### config.mk
export PLATFORM = asap7
export DESIGN_NAME = uart_tx
export DESIGN_NICKNAME = d
export VERILOG_FILES = /design/src/rtl/uart_pkg.sv /design/src/rtl/uart_baud_counter.sv /design/src/rtl/uart_tx.sv
export SDC_FILE = /design/constraint.sdc
export NUM_CORES = 1
export LEC_CHECK = 0
export CAP_MARGIN = 25
export CORE_UTILIZATION = 50
export CORNER = BC
export DETAILED_ROUTE_END_ITERATION = 8
export DONT_BUFFER_PORTS = 1
export PLACE_DENSITY = 0.7
export SLEW_MARGIN = 30
export SYNTH_ARGS = -nofsm -noshare
export SYNTH_HDL_FRONTEND = slang
export SYNTH_SLANG_ARGS = --single-unit
### constraint.sdc
# times in ps, capacitances in fF
create_clock -name clk -period 173 [get_ports clk]
set_input_delay 34.6 -clock clk [delete_from_list [all_inputs] [get_ports clk]]
set_output_delay 34.6 -clock clk [all_outputs]
set_load 0.5 [all_outputs]
### src/rtl/uart_pkg.sv
// Shared types and line-level constants for the 8N1 UART transmitter.
package uart_pkg;

  typedef enum logic [1:0] {
    IDLE  = 2'd0,
    START = 2'd1,
    DATA  = 2'd2,
    STOP  = 2'd3
  } state_e;

  localparam int unsigned DATA_BITS   = 8;
  localparam logic        IDLE_LEVEL  = 1'b1;
  localparam logic        START_LEVEL = 1'b0;
  localparam logic        STOP_LEVEL  = 1'b1;

endpackage

### src/rtl/uart_baud_counter.sv
// Bit-period counter: counts 0..CLKS_PER_BIT-1 while enabled and flags the last cycle.
module uart_baud_counter #(
  parameter int unsigned CLKS_PER_BIT = 16
) (
  input  logic clk,
  input  logic rst,
  input  logic clear,
  input  logic enable,
  output logic bit_done
);

  localparam int unsigned   CW   = $clog2(CLKS_PER_BIT);
  localparam logic [CW-1:0] LAST = CW'(CLKS_PER_BIT - 1);

  logic [CW-1:0] count;

  assign bit_done = enable && (count == LAST);

  always_ff @(posedge clk or posedge rst) begin
    if (rst) begin
      count <= '0;
    end else if (clear) begin
      count <= '0;
    end else if (enable) begin
      count <= bit_done ? '0 : count + CW'(1);
    end
  end

endmodule

### src/rtl/uart_tx.sv
// 8N1 serial transmitter with valid/ready byte input and a pin output enable.
module uart_tx
  import uart_pkg::*;
#(
  parameter int unsigned CLKS_PER_BIT = 16
) (
  input  logic       clk,
  input  logic       rst,
  input  logic [7:0] tx_data,
  input  logic       tx_valid,
  output logic       tx_ready,
  output logic       tx,
  output logic       tx_oe,
  output logic       busy
);

  if (CLKS_PER_BIT < 2 || CLKS_PER_BIT > 65535) begin : g_bad_clks_per_bit
    $error("uart_tx: CLKS_PER_BIT must be in 2..65535");
  end

  state_e     state, state_next;
  logic [7:0] shift, shift_next;
  logic [2:0] bit_idx, bit_idx_next;
  logic       bit_done;
  logic       accept;
  logic       last_bit;
  logic       tx_d, ready_d, busy_d;

  // tx_ready is registered and only ever 1 in IDLE with tx_oe already up
  assign accept   = tx_valid && tx_ready && (state == IDLE);
  assign last_bit = (bit_idx == 3'(DATA_BITS - 1));

  uart_baud_counter #(
    .CLKS_PER_BIT(CLKS_PER_BIT)
  ) u_baud (
    .clk     (clk),
    .rst     (rst),
    .clear   (accept),
    .enable  (state != IDLE),
    .bit_done(bit_done)
  );

  always_ff @(posedge clk or posedge rst) begin
    if (rst) state <= IDLE;
    else     state <= state_next;
  end

  always_comb begin
    state_next = state;
    case (state)
      IDLE:    if (accept)               state_next = START;
      START:   if (bit_done)             state_next = DATA;
      DATA:    if (bit_done && last_bit) state_next = STOP;
      STOP:    if (bit_done)             state_next = IDLE;
      default:                           state_next = IDLE;
    endcase
  end

  // Outputs are decoded from the upcoming state so the registered pins track it exactly
  always_comb begin
    shift_next   = shift;
    bit_idx_next = bit_idx;
    tx_d         = IDLE_LEVEL;
    ready_d      = 1'b0;
    busy_d       = 1'b0;
    if (accept) begin
      shift_next   = tx_data;
      bit_idx_next = '0;
    end else if (state == DATA && bit_done) begin
      shift_next   = shift >> 1;
      bit_idx_next = last_bit ? bit_idx : bit_idx + 3'd1;
    end
    case (state_next)
      IDLE:  ready_d = 1'b1;
      START: begin tx_d = START_LEVEL;   busy_d = 1'b1; end
      DATA:  begin tx_d = shift_next[0]; busy_d = 1'b1; end
      STOP:  begin tx_d = STOP_LEVEL;    busy_d = 1'b1; end
      default: ;
    endcase
  end

  always_ff @(posedge clk or posedge rst) begin
    if (rst) begin
      shift    <= '0;
      bit_idx  <= '0;
      tx       <= IDLE_LEVEL;
      tx_oe    <= 1'b0;
      tx_ready <= 1'b0;
      busy     <= 1'b0;
    end else begin
      shift    <= shift_next;
      bit_idx  <= bit_idx_next;
      tx       <= tx_d;
      tx_oe    <= 1'b1;
      tx_ready <= ready_d;
      busy     <= busy_d;
    end
  end

endmodule

==> run summary <==
## Logic synthesis
• **proportion of register bits with asynchronous set or reset after synthesis** 100%
• **area share of xor/xnor cells in the synthesized design** 1.02%
• **post-synth top area share** 50.6%
• **Unique masters post-synth** 28
• **share of synthesized cell area in and, or, nand and nor gates** 21.5%
• **register area share after synthesis** 50.6%
• **fraction of the mapped netlist area in compound gates** 17.1%
• **Netlist Area Pre-Place** 15.7 um^2
• **leading post-synthesis cells by cell area** DFFASRHQNx1_ASAP7_75t_R 51%, INVx1_ASAP7_75t_R 6.7%, AO221x1_ASAP7_75t_R 5.6%
• **main flop type after synthesis** DFFASRHQNx1_ASAP7_75t_R
• **Yosys top cell by area** DFFASRHQNx1_ASAP7_75t_R
• **post-synthesis sequential element count** 21
• **adder-cell area share of the yosys netlist** 0%
• **yosys synthesis warning count** 1
• **main combinational cell family by area after synthesis** simple AND/OR/NAND/NOR gates
• **syn_area_per_cell** 0.148 um^2
• **Syn Inst Count** 106

## Timing
• **number of setup violations in the final report** 0
• **number of hold violations in the final report** 0
• **number of slew-limit violations in the final report** 0
• **final worst-path cycle share** 98.1%
• **clock period minus final worst setup slack** 170 ps
• **Max Clk Rate** 5890 MHz
• **relative slew slack** 84.3%
• **slew of the pin with the lowest slew margin** 50.1 ps
• **skew final** 2.75 ps
• **sum of negative setup slack** 0 ps
• **PnR worst setup slack** 3.24 ps

## Place
• **GP Congestion** 0.485
• **Place WS** 8.93 ps
• **Port Buf Inserts** 0
• **half-perimeter wire length after placement** 215 um

## Cells and area
• **Synth-to-Final Area Change** 22.9%
• **diode count** 0
• **count of nets after finishing** 156
• **layout cell share with drive strength beyond 1** 24.3%

## Global routing
• **global route overflow** 0
• **via count of the first global-routing pass** 1,002
• **combined global-route utilization of all metal layers** 6.18%
• **largest net degree at the start of global routing** 15
• **wire length of the first global-routing pass** 457 um

## Worst setup path
• **Worst setup EP type** flip-flop
• **Startpoint Class** flip-flop
• **signal arrival time at the worst endpoint** 202 ps
• **largest fanout on the critical path** 6
• **number of cells on the worst reg-to-reg path** 5
• **Critical Setup Path Class** flip-flop to flip-flop
• **WP data required** 205 ps

## Route
• **routed wire length** 282 um
• **wl on M2** 100 um
• **average vias per placed instance** 5.99
• **vias after detailed routing** 1,102
• **residual antenna-violating net count after detailed routing** 0
• **final routed wire length divided by cell count** 1.53 um
• **DR iter-0 viols** 57
• **M3 WL post-DR** 142 um
• **post-route DRC violation count** 0
• **M4 wire len** 23 um
• **First-pass DRT Iterations** 2

## Clock tree
• **Sink Count** 21
• **quantity of gates resized following cts** 0
• **clock buffers created by TritonCTS** 3
• **TritonCTS clock tree** done
• **Clock Latency Late Sink** 35 ps
• **master cell of the clock root buffer** BUFx2_ASAP7_75t_R
• **H-Tree Level Count** 1
• **deepest clock path buffer count** 2
• **clock transition at the register clock pins on the worst setup and hold paths after CTS** 26 ps

## Die
• **height of the die** 7.61 um
• **area of the die** 57.9 um^2
• **number of ports placed on the die boundary** 15
• **Chip Width** 7.61 um
• **area of the core** 30.0 um^2
• **Row Count** 20
• **Initial Util** 52.4%

## Power
• **worst vdd rail ir drop** 17,600 uV
• **total leakage power** 8.58 nW
• **PD cells** 41,700 mW/mm^2

## Job
• **number of max-cap violations** 0

## Hold path
• **worst hold path type** input port to flip-flop
• **hold-critical path depth** 1

## Run status
• **result of the run** complete, no violations

-- power by group --
group	internal (W)	leakage, nW	switching (W)	total, W
Clock	0.0000627	0.359	0.0000565	0.000119
Combinational	0.000185	5.83	0.000177	0.000361
Sequential	0.000274	2.39	0.0000509	0.000325
-- synth_stat cells, types with 3 or more instances --
cell,number
INVx1_ASAP7_75t_R,24
DFFASRHQNx1_ASAP7_75t_R,21
AND3x1_ASAP7_75t_R,8
AO221x1_ASAP7_75t_R,6
AND2x2_ASAP7_75t_R,5
AO21x1_ASAP7_75t_R,5
OR3x1_ASAP7_75t_R,5
NAND2x1_ASAP7_75t_R,3
NOR2x1_ASAP7_75t_R,3
-- sequential cells by signal (all words and copies together), names as in the netlist --
signal        cells
bit_idx           3
busy              1
shift             8
state             2
tx                1
tx_oe             1
tx_ready          1
u_baud.count      4
-- cell type report --
type                    count  area, um^2
fillers                   159        10.7
flip-flops and latches     21        7.96
multi-input cells          56        6.24
repair buffers             17        1.50
well taps                  40        1.17
inverters                  24        1.05
tie cells                  22       0.962
clock buffers               4       0.452
-- path summary, 6_finish.rpt --
| kind | startpoint | to | slack, ps |
|---|---|---|---|
| hold reg to reg | shift[6] | shift[5] | 50 |
| max in group asynchronous | rst | u_baud.count[0] | 122 |
| setup / recovery | u_baud.count[0] | shift[5] | 3 |
| hold / removal | tx_data[1] | shift[1] | 2 |
| setup reg to reg | u_baud.count[0] | shift[5] | 3 |
| min in group asynchronous | rst | tx_oe | 5 |
-- critical path: stages (launching register included) --
cell and delay, ps:
DFFASRHQNx1_ASAP7_75t_R 47, OR4x1_ASAP7_75t_R 30, OR3x1_ASAP7_75t_R 35, BUFx6f_ASAP7_75t_R 21
AND3x1_ASAP7_75t_R 13, AO221x1_ASAP7_75t_R 21
-- what timing repair did --
| action | CTS | global route |
|---|---|---|
| hold buffers | 2 | 5 |
| setup buffers | 0 | 0 |
| hold endpoints to repair | 8 | 5 |
-- cell usage in the layout, fill, tap and decap left out, types with 2 or more instances in the layout --
cell type,Yosys,routed
AND5x1_ASAP7_75t_R,2,2
AO221x1_ASAP7_75t_R,6,6
INVx1_ASAP7_75t_R,24,24
NOR3x1_ASAP7_75t_R,2,2
BUFx2_ASAP7_75t_R,2,10
OR3x1_ASAP7_75t_R,5,5
AO32x1_ASAP7_75t_R,2,2
AO21x1_ASAP7_75t_R,5,5
TIEHIx1_ASAP7_75t_R,1,22
DFFASRHQNx1_ASAP7_75t_R,21,21
OA21x2_ASAP7_75t_R,2,2
BUFx3_ASAP7_75t_R,0,8
AND2x2_ASAP7_75t_R,5,5
AND3x1_ASAP7_75t_R,8,8
NOR2x1_ASAP7_75t_R,3,3
OA211x2_ASAP7_75t_R,2,2
BUFx6f_ASAP7_75t_R,2,2
NAND2x1_ASAP7_75t_R,3,3
-- cells by family (layout without fill, tap and decap cells) --
group	count (synthesis)	after routing
buffers and inverters	28	45
AND/OR/NAND/NOR	34	34
other	1	22
AO/OA/AOI/OAI	21	21
flip-flops	21	21
XOR/XNOR	1	1
-- through the flow --
stage	util (%)	cell area [um^2]	instances	total power (W)	hold slack, ps
6_report	64.4	19.3	184	0.000806	1.92
5_1_grt	64.4	19.3	184	0.000833	0.0995
4_1_cts	63.2	19.0	179	0.000805	0.871
3_5_place_dp	61.2	18.4	173	0.000687	32.9
3_3_place_gp	61.2	18.4	173	0.000680	31.7
2_1_floorplan	-	16.7	127	0.000629	37.5
-- routing by layer --
layer	up-vias	global-route usage (%)	share of wire [%]
M5	0	2.53	5.7
M2	609	14.0	35
M1	416	-	-
M7	-	0	0
M4	15	1.70	8.2
M6	0	0	0
M3	62	12.2	50
Power figures use the tool's default switching activity.
